<file path="src/rtl/la_mem_pkg.sv">
// Shared definitions for the capture memory path.
// Holds the default BRAM geometry, the single-port grant encoding and a helper
// that turns an address width into a sample capacity.
package la_mem_pkg;

    localparam int unsigned DEF_ADDR_W = 18;
    localparam int unsigned DEF_DATA_W = 8;

    // Which requester owns the BRAM port in a given cycle.
    typedef enum logic [1:0] {
        GNT_NONE,
        GNT_CAP,
        GNT_RD
    } gnt_e;

    function automatic int unsigned capacity(input int unsigned addr_w);
        return 32'd1 << addr_w;
    endfunction

    localparam int unsigned CAPACITY = capacity(DEF_ADDR_W);

endpackage

</file>
<file path="src/rtl/rd_resp_pipe.sv">
// Read response pipeline for the capture BRAM.
// Tracks in-flight reads with a valid shift register and captures the BRAM
// read data into a response register so responses leave in issue order.
// Ports:
//   clk, reset  - clock, asynchronous active-high reset
//   rd_issue    - a read is presented on the BRAM port this cycle
//   ram_rdata   - BRAM read data, valid RD_LAT cycles after rd_issue
//   rsp_valid   - one-cycle response strobe
//   rsp_data    - response data, valid with rsp_valid
// RD_LAT must be at least 1.
module rd_resp_pipe #(
    parameter int unsigned DATA_W = 8,
    parameter int unsigned RD_LAT = 1
) (
    input  logic              clk,
    input  logic              reset,
    input  logic              rd_issue,
    input  logic [DATA_W-1:0] ram_rdata,
    output logic              rsp_valid,
    output logic [DATA_W-1:0] rsp_data
);

    // vld_q[k] marks a read whose enable was seen k+1 cycles ago.
    logic [RD_LAT:0]   vld_q;
    logic [DATA_W-1:0] rsp_data_q;

    always_ff @(posedge clk or posedge reset) begin
        if (reset) begin
            vld_q      <= '0;
            rsp_data_q <= '0;
        end else begin
            vld_q <= {vld_q[RD_LAT-1:0], rd_issue};
            // BRAM output is valid for the stage RD_LAT-1; latch it on the way out.
            if (vld_q[RD_LAT-1]) begin
                rsp_data_q <= ram_rdata;
            end
        end
    end

    assign rsp_valid = vld_q[RD_LAT];
    assign rsp_data  = rsp_data_q;

endmodule

</file>
<file path="src/rtl/capture_mem_arbiter.sv">
// Single-port owner of the capture BRAM.
// Arbitrates the port between the capture write stream and host readback,
// generates the write address from a fill counter and reports fill status.
// Ports:
//   clk, reset            - clock, asynchronous active-high reset
//   clr                   - synchronous clear of fill counter, overflow, streak
//   cap_valid/data/ready  - capture write stream (ready is combinational)
//   rd_valid/addr/ready   - host read requests (ready is combinational)
//   rsp_valid/data        - in-order read responses, no backpressure
//   wr_count, full        - samples written since clear, memory full
//   overflow              - sticky, a sample was offered while full
//   ram_*                 - registered BRAM port, ram_rdata from the BRAM
module capture_mem_arbiter
    import la_mem_pkg::*;
#(
    parameter int unsigned ADDR_W     = DEF_ADDR_W,
    parameter int unsigned DATA_W     = DEF_DATA_W,
    parameter int unsigned RD_LAT     = 1,
    parameter int unsigned STARVE_MAX = 4
) (
    input  logic              clk,
    input  logic              reset,
    input  logic              clr,
    input  logic              cap_valid,
    input  logic [DATA_W-1:0] cap_data,
    output logic              cap_ready,
    input  logic              rd_valid,
    input  logic [ADDR_W-1:0] rd_addr,
    output logic              rd_ready,
    output logic              rsp_valid,
    output logic [DATA_W-1:0] rsp_data,
    output logic [ADDR_W:0]   wr_count,
    output logic              full,
    output logic              overflow,
    output logic              ram_en,
    output logic              ram_we,
    output logic [ADDR_W-1:0] ram_addr,
    output logic [DATA_W-1:0] ram_wdata,
    input  logic [DATA_W-1:0] ram_rdata
);

    localparam int unsigned CNT_W    = ADDR_W + 1;
    localparam int unsigned STREAK_W = $clog2(STARVE_MAX + 1);

    localparam logic [CNT_W-1:0]    FULL_COUNT   = CNT_W'(capacity(ADDR_W));
    localparam logic [STREAK_W-1:0] STREAK_LIMIT = STREAK_W'(STARVE_MAX);

    logic [CNT_W-1:0]    wr_count_q;
    logic [STREAK_W-1:0] streak_q;
    logic                overflow_q;
    logic                ram_en_q;
    logic                ram_we_q;
    logic [ADDR_W-1:0]   ram_addr_q;
    logic [DATA_W-1:0]   ram_wdata_q;

    logic is_full;
    logic starved;
    logic cap_req;
    logic rd_req;
    gnt_e gnt;

    always_comb begin
        is_full = (wr_count_q == FULL_COUNT);
        starved = (streak_q == STREAK_LIMIT);
        // clr and reset both suppress every grant in their cycle.
        cap_req = cap_valid && !is_full && !clr && !reset;
        rd_req  = rd_valid && !clr && !reset;

        gnt = GNT_NONE;
        if (cap_req && !(rd_req && starved)) begin
            gnt = GNT_CAP;
        end else if (rd_req) begin
            gnt = GNT_RD;
        end
    end

    assign cap_ready = (gnt == GNT_CAP);
    assign rd_ready  = (gnt == GNT_RD);

    always_ff @(posedge clk or posedge reset) begin
        if (reset) begin
            wr_count_q  <= '0;
            streak_q    <= '0;
            overflow_q  <= 1'b0;
            ram_en_q    <= 1'b0;
            ram_we_q    <= 1'b0;
            ram_addr_q  <= '0;
            ram_wdata_q <= '0;
        end else begin
            ram_en_q <= (gnt != GNT_NONE);
            ram_we_q <= (gnt == GNT_CAP);

            // Address and write data hold when the port is idle.
            if (gnt == GNT_CAP) begin
                ram_addr_q  <= wr_count_q[ADDR_W-1:0];
                ram_wdata_q <= cap_data;
                wr_count_q  <= wr_count_q + CNT_W'(1);
            end else if (gnt == GNT_RD) begin
                ram_addr_q <= rd_addr;
            end

            if (clr) begin
                wr_count_q <= '0;
                streak_q   <= '0;
                overflow_q <= 1'b0;
            end else begin
                if (cap_valid && is_full) begin
                    overflow_q <= 1'b1;
                end
                // Streak counts writes that overtook a waiting read.
                if (!rd_valid || gnt == GNT_RD) begin
                    streak_q <= '0;
                end else if (gnt == GNT_CAP) begin
                    streak_q <= streak_q + STREAK_W'(1);
                end
            end
        end
    end

    assign wr_count  = wr_count_q;
    assign full      = is_full;
    assign overflow  = overflow_q;
    assign ram_en    = ram_en_q;
    assign ram_we    = ram_we_q;
    assign ram_addr  = ram_addr_q;
    assign ram_wdata = ram_wdata_q;

    rd_resp_pipe #(
        .DATA_W (DATA_W),
        .RD_LAT (RD_LAT)
    ) u_rd_resp_pipe (
        .clk       (clk),
        .reset     (reset),
        .rd_issue  (ram_en_q && !ram_we_q),
        .ram_rdata (ram_rdata),
        .rsp_valid (rsp_valid),
        .rsp_data  (rsp_data)
    );

endmodule
</file>
<file path="config.mk">
export PLATFORM = ihp-sg13g2
export DESIGN_NAME = capture_mem_arbiter
export DESIGN_NICKNAME = d
export VERILOG_FILES = /design/src/rtl/la_mem_pkg.sv /design/src/rtl/rd_resp_pipe.sv /design/src/rtl/capture_mem_arbiter.sv
export SDC_FILE = /design/constraint.sdc
export NUM_CORES = 1
export LEC_CHECK = 0
export BUFFER_PORTS_ARGS = -buffer_cell sg13g2_buf_4
export CELL_PAD_IN_SITES_DETAIL_PLACEMENT = 0
export CELL_PAD_IN_SITES_GLOBAL_PLACEMENT = 2
export CORE_ASPECT_RATIO = 0.75
export CORE_MARGIN = 18
export CORE_UTILIZATION = 34
export CTS_CLUSTER_SIZE = 7
export DETAILED_ROUTE_END_ITERATION = 7
export PLACE_DENSITY = 0.91
export SYNTH_ARGS = -nofsm -noshare
export SYNTH_HDL_FRONTEND = slang
export SYNTH_SLANG_ARGS = --single-unit
</file>
<file path="constraint.sdc">
create_clock -name clk -period 1.75 [get_ports clk]
set_input_delay 0.175 -clock clk [delete_from_list [all_inputs] [get_ports clk]]
set_output_delay 0.175 -clock clk [all_outputs]
set_load 0.01 [all_outputs]
</file>
==> metrics.csv, run 1 <==
metric;value;unit
antenna_cells;0;
leakagePower;543;nW
rows;28;
syn_area_per_cell;18.0;um^2
min_path_type;input port to flip-flop;
critPathArrivalTime;1.44;ns
r2r-start;wr_count[0]$_DFFE_PP0P_;
cpMaxStageDelayCell;dfrbpq_1;
area_growth;43.1;%
mostFrequentLayoutCells;buf_4, dfrbpq_1, inv_1;
crit_chain;nor4_2 -> and4_1 -> a221oi_1 -> buf_2 -> buf_2 -> buf_4;
grt-ovfl-total;0;
syn_nets;338;
ys_types;30;
pin_count;99;
hold_depth;3;
cts.htree.levels;4;
nNetsFinal;477;
violations;fanout limit;
die_w;181;um
clk_pin_slew;0.03;ns
synth_warnings;1;
first_pass_iters;4;
vias;2514;
grt_pass1_wl;18900;um
dieArea;0.0263;mm^2
postSynthCellCount;299;
peakVddDrop;0.00876;V
clock-root-buffer;buf_8;
path_buf_inv;3;
power_density;567;mW/mm^2
ys_ff_latch;61;
drive_above_1_share;0.287;
max_freq;620;MHz
wl_per_cell;28.1;um
rr_endpoint;wr_count[12]$_DFFE_PP0P_;
tns;0;ns
portBuffers;98;
cp_common_cell;buf_2;
fin_cells;439;
fin_skew;0.00515;ns
min_to;ram_addr[17]$_DFFE_PP0P_;
period_share;0.922;
placed_cells;417;
p_total;4.36;mW
numCtsBuffers;17;
cp-start-kind;flip-flop;
drv_fanout;1;
grt_antenna_before_repair;0;
status;finished, violations left;
layout_commonest_cell;buf_4;
clock-sinks;61;
drt_iter0_markers;105;
tap_cells;0;
die_h;145;um
ff2ff_setup_slack;0.27;ns
grt_pass1_vias;2752;
finalHoldViolations;0;
start_util;0.351;
critPathMaxFanout;8;
drc;0;
syn_area;0.00538;mm^2
cts_tree;done;
ant_nets;0;
min_from;rd_addr[17];
drv_cap;0;
slew_viol_final;0;
core_area;0.0153;mm^2
reg2reg_depth;6;
rsz0062_at_grt;no;
worst_pin_slew;0.271;ns
slew_headroom;0.892;
layout_min_cycle_time;1.61;ns
routed_wl;12300;um
ctsLongestPathBuffers;2;
dpl.hpwl;9790;um
slowest_delay;0.25;ns
clock_latency;0.29;ns
critical_path_required;1.57;ns
grt_max_degree;17;
vias_per_cell;5.73;
criticalPathCategory;flip-flop to output pin;
synth_seq_area_share;0.556;
place.gp.congestion;0.555;
gr-usage-all-layers;0.0638;
endpoint_kind;output pin;
setup_viol;0;
critPathTopFamily;simple AND/OR/NAND/NOR gates;
==> cell families after synthesis <==
kind of cell,synth area share
and+or+nand+nor,0.186
DFF,0.556
AOI/OAI and AO/OA,0.110
buffers and inverters,0.0601
muxes,0.0776
xor gates and xnor gates,0.0108
==> routing by layer <==
layer / part of all wire / vias up / wire length [um] / track usage
Metal1: - / 1353 / - / -
Metal2: 0.48 / 1142 / 5910 / 0.141
Metal3: 0.52 / 19 / 6360 / 0.116
Metal4: 0.0060 / 0 / 74 / 0
Metal5: 0 / - / 0 / 0
==> cell usage after synthesis <==
master,number,area [um^2]
nor2b_1,5,45.4
a22oi_1,16,174
nor3_2,2,32.7
or2_1,1,9.07
nand3_1,5,45.4
nand2b_1,10,90.7
and3_1,2,25.4
dfrbpq_1,61,2990
nor2_2,1,10.9
nand3b_1,5,63.5
and4_1,3,43.5
buf_1,7,50.8
buf_2,3,27.2
mux2_1,23,417
xnor2_1,4,58.1
nor4_2,1,21.8
a21o_1,4,50.8
nand4_1,4,43.5
o21ai_1,27,245
a21oi_1,10,90.7
buf_8,1,23.6
inv_1,30,163
nor4_1,3,32.7
and2_1,25,227
or3_1,1,12.7
a221oi_1,2,29.0
nor3_1,8,72.6
buf_4,4,58.1
nand2_1,15,109
nor2_1,16,116
==> power by group <==
| part | internal (mW) | switching (mW) | total, mW |
|---|---|---|---|
| logic | 0.242 | 0.160 | 0.402 |
| clock network | 1.37 | 0.496 | 1.87 |
| registers | 2.05 | 0.0489 | 2.10 |
==> state kept, by name, indices dropped and copies added, names as in the netlist <==
register	cells
u_rd_resp_pipe.rsp_data	8
ram_wdata	8
ram_we	1
u_rd_resp_pipe.vld_q	2
ram_addr	18
streak_q	3
ram_en	1
overflow	1
wr_count	19
==> worst max-delay path by stage <==
stage	startpoint	endpoint	cells past startpoint
2_1_floorplan	reset	overflow$_DFFE_PP0P_	1
3_3_place_gp	wr_count[1]$_DFFE_PP0P_	wr_count[12]$_DFFE_PP0P_	6
3_5_place_dp	wr_count[0]$_DFFE_PP0P_	ram_addr[9]$_DFFE_PP0P_	6
4_1_cts	wr_count[4]$_DFFE_PP0P_	cap_ready	6
5_1_grt	wr_count[4]$_DFFE_PP0P_	cap_ready	6
6_report	wr_count[4]$_DFFE_PP0P_	cap_ready	6
==> cell type report <==
cell class,count,area [um^2]
sequential,61,2990
clock inverter,3,16.3
inverter,30,163
timing repair buffer,135,1700
clock buffer,17,749
fill,862,7650
multi-input combinational,193,2080
==> metrics by stage <==
step           hold WS (ns)  utilization  area [um^2]  setup WS, ns
2_1_floorplan         0.191            -         5380         0.297
3_3_place_gp          0.194        0.450         6900         0.276
3_5_place_dp          0.205        0.450         6900         0.275
4_1_cts              0.0401        0.500         7670        0.0231
5_1_grt              0.0377        0.502         7700       0.00463
6_report             0.0581        0.502         7700         0.136
==> worst reg2reg max path: cells and delay by family (launching register included) <==
kind / cells / stage delay (ns)
and+or+nand+nor: 4 / 0.79
DFF: 1 / 0.27
muxes: 1 / 0.18
buffers and inverters: 1 / 0.12
==> repair_timing <==
item / CTS / global route
setup buffers: 0 / 2
gates resized for setup: 0 / 3
hold buffers: 0 / 0
setup endpoints to repair: 0 / 2
No activity file was read; power rests on OpenSTA's default activity.
==> inputs of run 2 (changes only) <==
--- a/config.mk
+++ b/config.mk
@@ -7,13 +7,13 @@
 export LEC_CHECK = 0
 export BUFFER_PORTS_ARGS = -buffer_cell sg13g2_buf_4
 export CELL_PAD_IN_SITES_DETAIL_PLACEMENT = 0
-export CELL_PAD_IN_SITES_GLOBAL_PLACEMENT = 2
+export CELL_PAD_IN_SITES_GLOBAL_PLACEMENT = 1
 export CORE_ASPECT_RATIO = 0.75
 export CORE_MARGIN = 18
-export CORE_UTILIZATION = 34
+export CORE_UTILIZATION = 41
 export CTS_CLUSTER_SIZE = 7
 export DETAILED_ROUTE_END_ITERATION = 7
-export PLACE_DENSITY = 0.91
+export PLACE_DENSITY = 0.9
 export SYNTH_ARGS = -nofsm -noshare
 export SYNTH_HDL_FRONTEND = slang
 export SYNTH_SLANG_ARGS = --single-unit
==> run 2 against run 1 <==
- the flow still finishes with violations (fanout limit)
- highest routed layer unchanged
- power shrank 18%
- critical endpoint is now rd_ready
- final cell count increased by 0.23%
- sequential share of layout area increased by 1.6 points
- sequential power about the same
- maximum frequency decreased by 1.2%
- non-clock buffer count rose by 1
- flip-flop and latch count unchanged
- global-route usage is 1.1 points higher
- count of clock-buffer cells in the layout did not move
==> metrics.csv, run 2 (synthesized netlist as in run 1, its figures left out) <==
metric;value;unit;change
status;finished, violations left;;
violations;fanout limit;;
wl_metal3;6020;um;-5.3%
p_int;2.99;mW;-18%
rows;26;;-7.1%
crit_path_start;wr_count[4]$_DFFE_PP0P_;;
tap_cells;0;;unchanged
largest_reg_flops;19;;unchanged
grt-ovfl-total;0;;unchanged
max_freq;612;MHz;-1.2%
hold_depth;3;;unchanged
rr_endpoint;ram_addr[15]$_DFFE_PP0P_;;
ant_nets;0;;unchanged
die_h;135;um;-6.7%
fillers;676;;-22%
route.metal4.wl;169;um;+130%
dpl.hpwl;9380;um;-4.2%
antenna_cells;0;;unchanged
drive_above_1_share;0.280;;-0.00747
clock-root-buffer;buf_4;;
pwr-share-clk;0.303;;-0.124
multiInputGateArea;0.00207;mm^2;-0.61%
min_path_type;input port to flip-flop;;
pin_count;99;;unchanged
leakagePower;409;nW;-25%
cp-start-kind;flip-flop;;
reg2reg_depth;7;;+1
criticalPathCategory;flip-flop to output pin;;
critical_path_required;1.57;ns;about the same
numCtsBuffers;17;;unchanged
wl_per_cell;27.2;um;-3.3%
crit_chain;nor4_2 -> and4_1 -> a221oi_1 -> nand2b_1 -> buf_2 -> inv_1 -> buf_4;;
drv_fanout;1;;unchanged
slew_headroom;0.888;;-0.00393
nNetsFinal;478;;+0.21%
vias;2544;;+1.2%
place.gp.congestion;0.510;;-8.2%
period_share;0.933;;+0.0110
grt_antenna_before_repair;0;;unchanged
tns;0;ns;unchanged
drt_iter0_markers;122;;+16%
clk_pin_slew;0.03;ns;about the same
dieArea;0.0227;mm^2;-13%
worst_slack;0.117;ns;-0.0192 ns
mostFrequentLayoutCells;buf_4, dfrbpq_1, inv_1;;
grt_pass1_vias;2697;;-2.0%
setup_viol;0;;unchanged
power_density;485;mW/mm^2;-14%
min_to;ram_addr[4]$_DFFE_PP0P_;;
drc;0;;unchanged
wl_metal2;5770;um;-2.3%
gr-usage-all-layers;0.0745;;+0.0107
vias_per_cell;5.78;;+0.96%
switching_share;0.168;;+0.00600
drv_cap;0;;unchanged
comb_power_share;0.114;;+0.022
core_area;0.0130;mm^2;-15%
clock_latency;0.33;ns;+0.04 ns
cpMaxStageDelayCell;dfrbpq_1;;
die_w;168;um;-7.2%
finalHoldViolations;0;;unchanged
grt_max_degree;17;;unchanged
r2r-start;wr_count[4]$_DFFE_PP0P_;;
p_switching;601;uW;-15%
regArea;0.00299;mm^2;unchanged
routed.top_layer;Metal4;;
grt_pass1_wl;18700;um;-0.84%
critPathArrivalTime;1.46;ns;+0.02 ns
preCtsSetupSlack;0.329;ns;+0.0546 ns
routed_wl;12000;um;-3.1%
seq_power_share;0.583;;+0.103
portBuffers;98;;unchanged
slowest_delay;0.25;ns;about the same
area_growth;37.5;%;
ctsLongestPathBuffers;2;;unchanged
layout_min_cycle_time;1.63;ns;+0.0192 ns
path_buf_inv;3;;unchanged
min_from;rd_addr[4];;
start_util;0.415;;+0.0640
endpoint_kind;output pin;;
slew_viol_final;0;;unchanged
ff2ff_setup_slack;0.32;ns;+0.05 ns
worst_pin_slew;0.280;ns;+0.00986 ns
rsz0062_at_grt;no;;
clock-sinks;61;;unchanged
cts.htree.levels;4;;unchanged
layout_commonest_cell;buf_4;;
critPathTopFamily;simple AND/OR/NAND/NOR gates;;
cts_tree;done;;
first_pass_iters;4;;unchanged
critPathMaxFanout;6;;-2
peakVddDrop;0.00556;V;-36%
fin_skew;0.0108;ns;+0.00567 ns
[run 2: cell types whose count changed in the layout (fill, tap and decap cells not counted), sizes merged]
cell         change
buf              -6
dlygate4sd3      +7
[run 2: power by group through the flow]
stage / logic [mW] / clock network (mW) / registers [mW]
floorplan: 0.132 / 0 / 2.13
global placement: 0.396 / 0 / 2.10
detailed placement: 0.401 / 0 / 2.11
CTS: 0.406 / 1.10 / 2.09
global route: 0.444 / 1.16 / 2.10
finish: 0.409 / 1.09 / 2.09
[run 2: layout make-up]
type                       count  area share
sequential                    61       0.404
multi-input combinational    193       0.279
timing repair buffer         136       0.239
clock buffer                  17      0.0530
inverter                      30      0.0221
clock inverter                 3     0.00221
[run 2: how the worst max path moves through the flow]
| stage | end | slack [ns] | cells past startpoint |
|---|---|---|---|
| after floorplan | overflow$_DFFE_PP0P_ | 0.30 | 1 |
| after global placement | rd_ready | 0.34 | 7 |
| after detailed placement | cap_ready | 0.33 | 7 |
| after CTS | cap_ready | 0.08 | 6 |
| after global routing | rd_ready | 0.005 | 7 |
| final | rd_ready | 0.12 | 7 |
[run 2: timing repair]
| item | 4_1_cts | 5_1_grt |
|---|---|---|
| gates resized for setup | 1 | 1 |
| cloned | 0 | 0 |
| setup endpoints to repair | 2 | 1 |
| setup buffers | 1 | 0 |
| hold buffers | 0 | 7 |
| hold endpoints to repair | 0 | 7 |
[run 2: through the flow]
| step | instances | utilization | power [mW] | hold WS (ns) | area, um^2 |
|---|---|---|---|---|---|
| 6_report | 440 | 0.570 | 3.59 | 0.0232 | 7400 |
| 5_1_grt | 440 | 0.570 | 3.71 | 0.00875 | 7400 |
| 2_1_floorplan | 299 | - | 2.26 | 0.191 | 5380 |
| 3_5_place_dp | 412 | 0.529 | 2.51 | 0.204 | 6860 |
| 3_3_place_gp | 412 | 0.529 | 2.50 | 0.195 | 6860 |
| 4_1_cts | 433 | 0.561 | 3.60 | 0.00957 | 7280 |
[run 2: layer usage]
| metal | global-route usage | vias to the layer above |
|---|---|---|
| Metal4 | 0 | 0 |
| Metal5 | 0 | - |
| Metal3 | 0.134 | 30 |
| Metal1 | - | 1357 |
| Metal2 | 0.168 | 1157 |
[run 2: worst register-to-register path: cells and delay by family, from the launching register on]
kind	cells	stage delay, ns
simple gates	3	0.52
compound gates	2	0.21
flops	1	0.25
buf+inv	2	0.31
==> inputs of run 3 (changes only) <==
--- a/config.mk
+++ b/config.mk
@@ -13,7 +13,8 @@
 export CORE_UTILIZATION = 41
 export CTS_CLUSTER_SIZE = 7
 export DETAILED_ROUTE_END_ITERATION = 7
-export PLACE_DENSITY = 0.9
+export HOLD_SLACK_MARGIN = 0.06
+export PLACE_DENSITY = 0.92
 export SYNTH_ARGS = -nofsm -noshare
 export SYNTH_HDL_FRONTEND = slang
 export SYNTH_SLANG_ARGS = --single-unit
==> run 3 against run 2 <==
- core utilization increased by 3.8 points
- critical path type is now input port to output pin
- first-iteration DRC count increased by 14%
- worst hold slack improved by 0.072 ns
- the run still ends with fanout limit unresolved
- global-route usage increased by 0.51 points
- combinational power increased by 12%
- maximum frequency increased by 0.70%
==> metrics.csv, run 3 (synthesized netlist as in run 1, its figures left out) <==
metric;value;unit;change
critPathArrivalTime;1.45;ns;about the same
layout_commonest_cell;buf_4;;
largest_reg_flops;19;;unchanged
clock-root-buffer;buf_4;;
slew_viol_final;0;;unchanged
vias;2685;;+5.5%
grt_max_degree;17;;unchanged
cp-start-kind;input port;;
status;finished, violations left;;
finalHoldViolations;0;;unchanged
grt-ovfl-total;0;;unchanged
reg2reg_depth;6;;-1
grt_antenna_before_repair;0;;unchanged
grt_pass1_vias;2767;;+2.6%
drt_iter0_markers;139;;+14%
power_density;462;mW/mm^2;-4.7%
setup_viol;0;;unchanged
slew_headroom;0.887;;-0.00125
endpoint_kind;output pin;;
violations;fanout limit;;
max_freq;617;MHz;+0.70%
fillers;632;;-6.5%
layout_min_cycle_time;1.62;ns;-0.0114 ns
fin_skew;0.00338;ns;-0.00743 ns
wl_per_cell;27.6;um;+1.5%
ff2ff_setup_slack;0.36;ns;+0.04 ns
vias_per_cell;5.72;;-0.98%
dpl.hpwl;9380;um;about the same
final_core_util;0.608;;+0.0380
portBuffers;98;;unchanged
hold_depth;3;;unchanged
cts_tree;done;;
pin_count;99;;unchanged
core_area;0.0130;mm^2;unchanged
tap_cells;0;;unchanged
drv_cap;0;;unchanged
die_w;168;um;unchanged
critPathMaxFanout;8;;+2
placed_area;0.00686;mm^2;about the same
ctsLongestPathBuffers;2;;unchanged
clock-sinks;61;;unchanged
min_path_type;input port to flip-flop;;
critical_path_required;1.57;ns;about the same
nNetsFinal;507;;+6.1%
postCtsSetupRepairBufs;0;;-1
min_to;streak_q[1]$_DFFE_PP0P_;;
worst_pin_slew;0.284;ns;+0.00313 ns
antenna_cells;0;;unchanged
r2r-start;wr_count[1]$_DFFE_PP0P_;;
final_area;0.00789;mm^2;+6.7%
numCtsBuffers;17;;unchanged
period_share;0.927;;-0.00650
cts.htree.levels;4;;unchanged
area_growth;46.7;%;
criticalPathCategory;input port to output pin;;
clock_latency;0.33;ns;about the same
ant_nets;0;;unchanged
drive_above_1_share;0.269;;-0.0109
rows;26;;unchanged
gr-usage-all-layers;0.0796;;+0.00509
drv_fanout;1;;unchanged
tns;0;ns;unchanged
min_from;clr;;
dieArea;0.0227;mm^2;unchanged
rr_endpoint;wr_count[10]$_DFFE_PP0P_;;
peakVddDrop;0.00334;V;-40%
rsz0062_at_grt;no;;
clk_pin_slew;0.03;ns;about the same
start_util;0.415;;unchanged
drc;0;;unchanged
leakagePower;394;nW;-3.7%
mostFrequentLayoutCells;buf_4, dfrbpq_1, dlygate4sd3_1;;
place.gp.congestion;0.528;;+3.6%
grt_pass1_wl;19800;um;+5.9%
first_pass_iters;4;;unchanged
routed_wl;12900;um;+8.2%
die_h;135;um;unchanged
p_total;3.65;mW;+1.6%
-- run 3: cell count changes in the layout (fill, tap and decap cells not counted), sizes merged --
| cell | before | now |
|---|---|---|
| buf | 146 | 145 |
| dlygate4sd3 | 7 | 37 |
-- run 3: worst max path at each step --
stage,from,end,slack [ns]
2_1_floorplan,reset,overflow$_DFFE_PP0P_,0.30
3_3_place_gp,reset,cap_ready,0.36
3_5_place_dp,wr_count[4]$_DFFE_PP0P_,ram_addr[8]$_DFFE_PP0P_,0.31
4_1_cts,reset,cap_ready,0.02
5_1_grt,wr_count[3]$_DFFE_PP0P_,cap_ready,0.007
6_report,reset,cap_ready,0.13
-- run 3: timing repair --
item | in CTS | in global routing
endpoints found under the hold margin | 37 | 0
resized for setup | 1 | 5
gates cloned | 0 | 0
endpoints found under the setup margin | 1 | 2
hold buffers | 37 | 0
-- run 3: stage by stage --
| step | worst slack, ns | instances | hold slack, ns |
|---|---|---|---|
| finish | 0.128 | 469 | 0.0957 |
| global route | 0.00696 | 469 | 0.0801 |
| CTS | 0.0217 | 469 | 0.0721 |
| detailed placement | 0.309 | 412 | 0.197 |
| global placement | 0.355 | 412 | 0.197 |
| floorplan | 0.297 | 299 | 0.191 |
-- run 3: metal layers --
metal / wire length [um] / share of wire / GRT usage / up-vias
Metal5: 3 / 0.00023 / 0 / -
Metal4: 248 / 0.019 / 0.00104 / 3
Metal3: 6260 / 0.48 / 0.133 / 44
Metal2: 6430 / 0.50 / 0.191 / 1222
Metal1: - / - / - / 1416
-- run 3: cell type report --
type / instances / area (um^2) / share of cell area
multi-input combinational: 193 / 2080 / 0.263
inverter: 30 / 163 / 0.0207
clock buffer: 17 / 392 / 0.0497
clock inverter: 3 / 16.3 / 0.00207
timing repair buffer: 165 / 2250 / 0.285
sequential: 61 / 2990 / 0.379
-- run 3: power breakdown --
| group | internal, mW | switching (mW) |
|---|---|---|
| Clock | 0.692 | 0.399 |
| Sequential | 2.05 | 0.0514 |
| Combinational | 0.284 | 0.174 |
-- run 3: worst max-delay path, stage by stage --
cell and delay (ns):
dlygate4sd3_1 0.36, buf_4 0.09, nor2_2 0.10, nand2_1 0.13, a221oi_1 0.14, buf_2 0.16, buf_2 0.16, buf_4 0.13
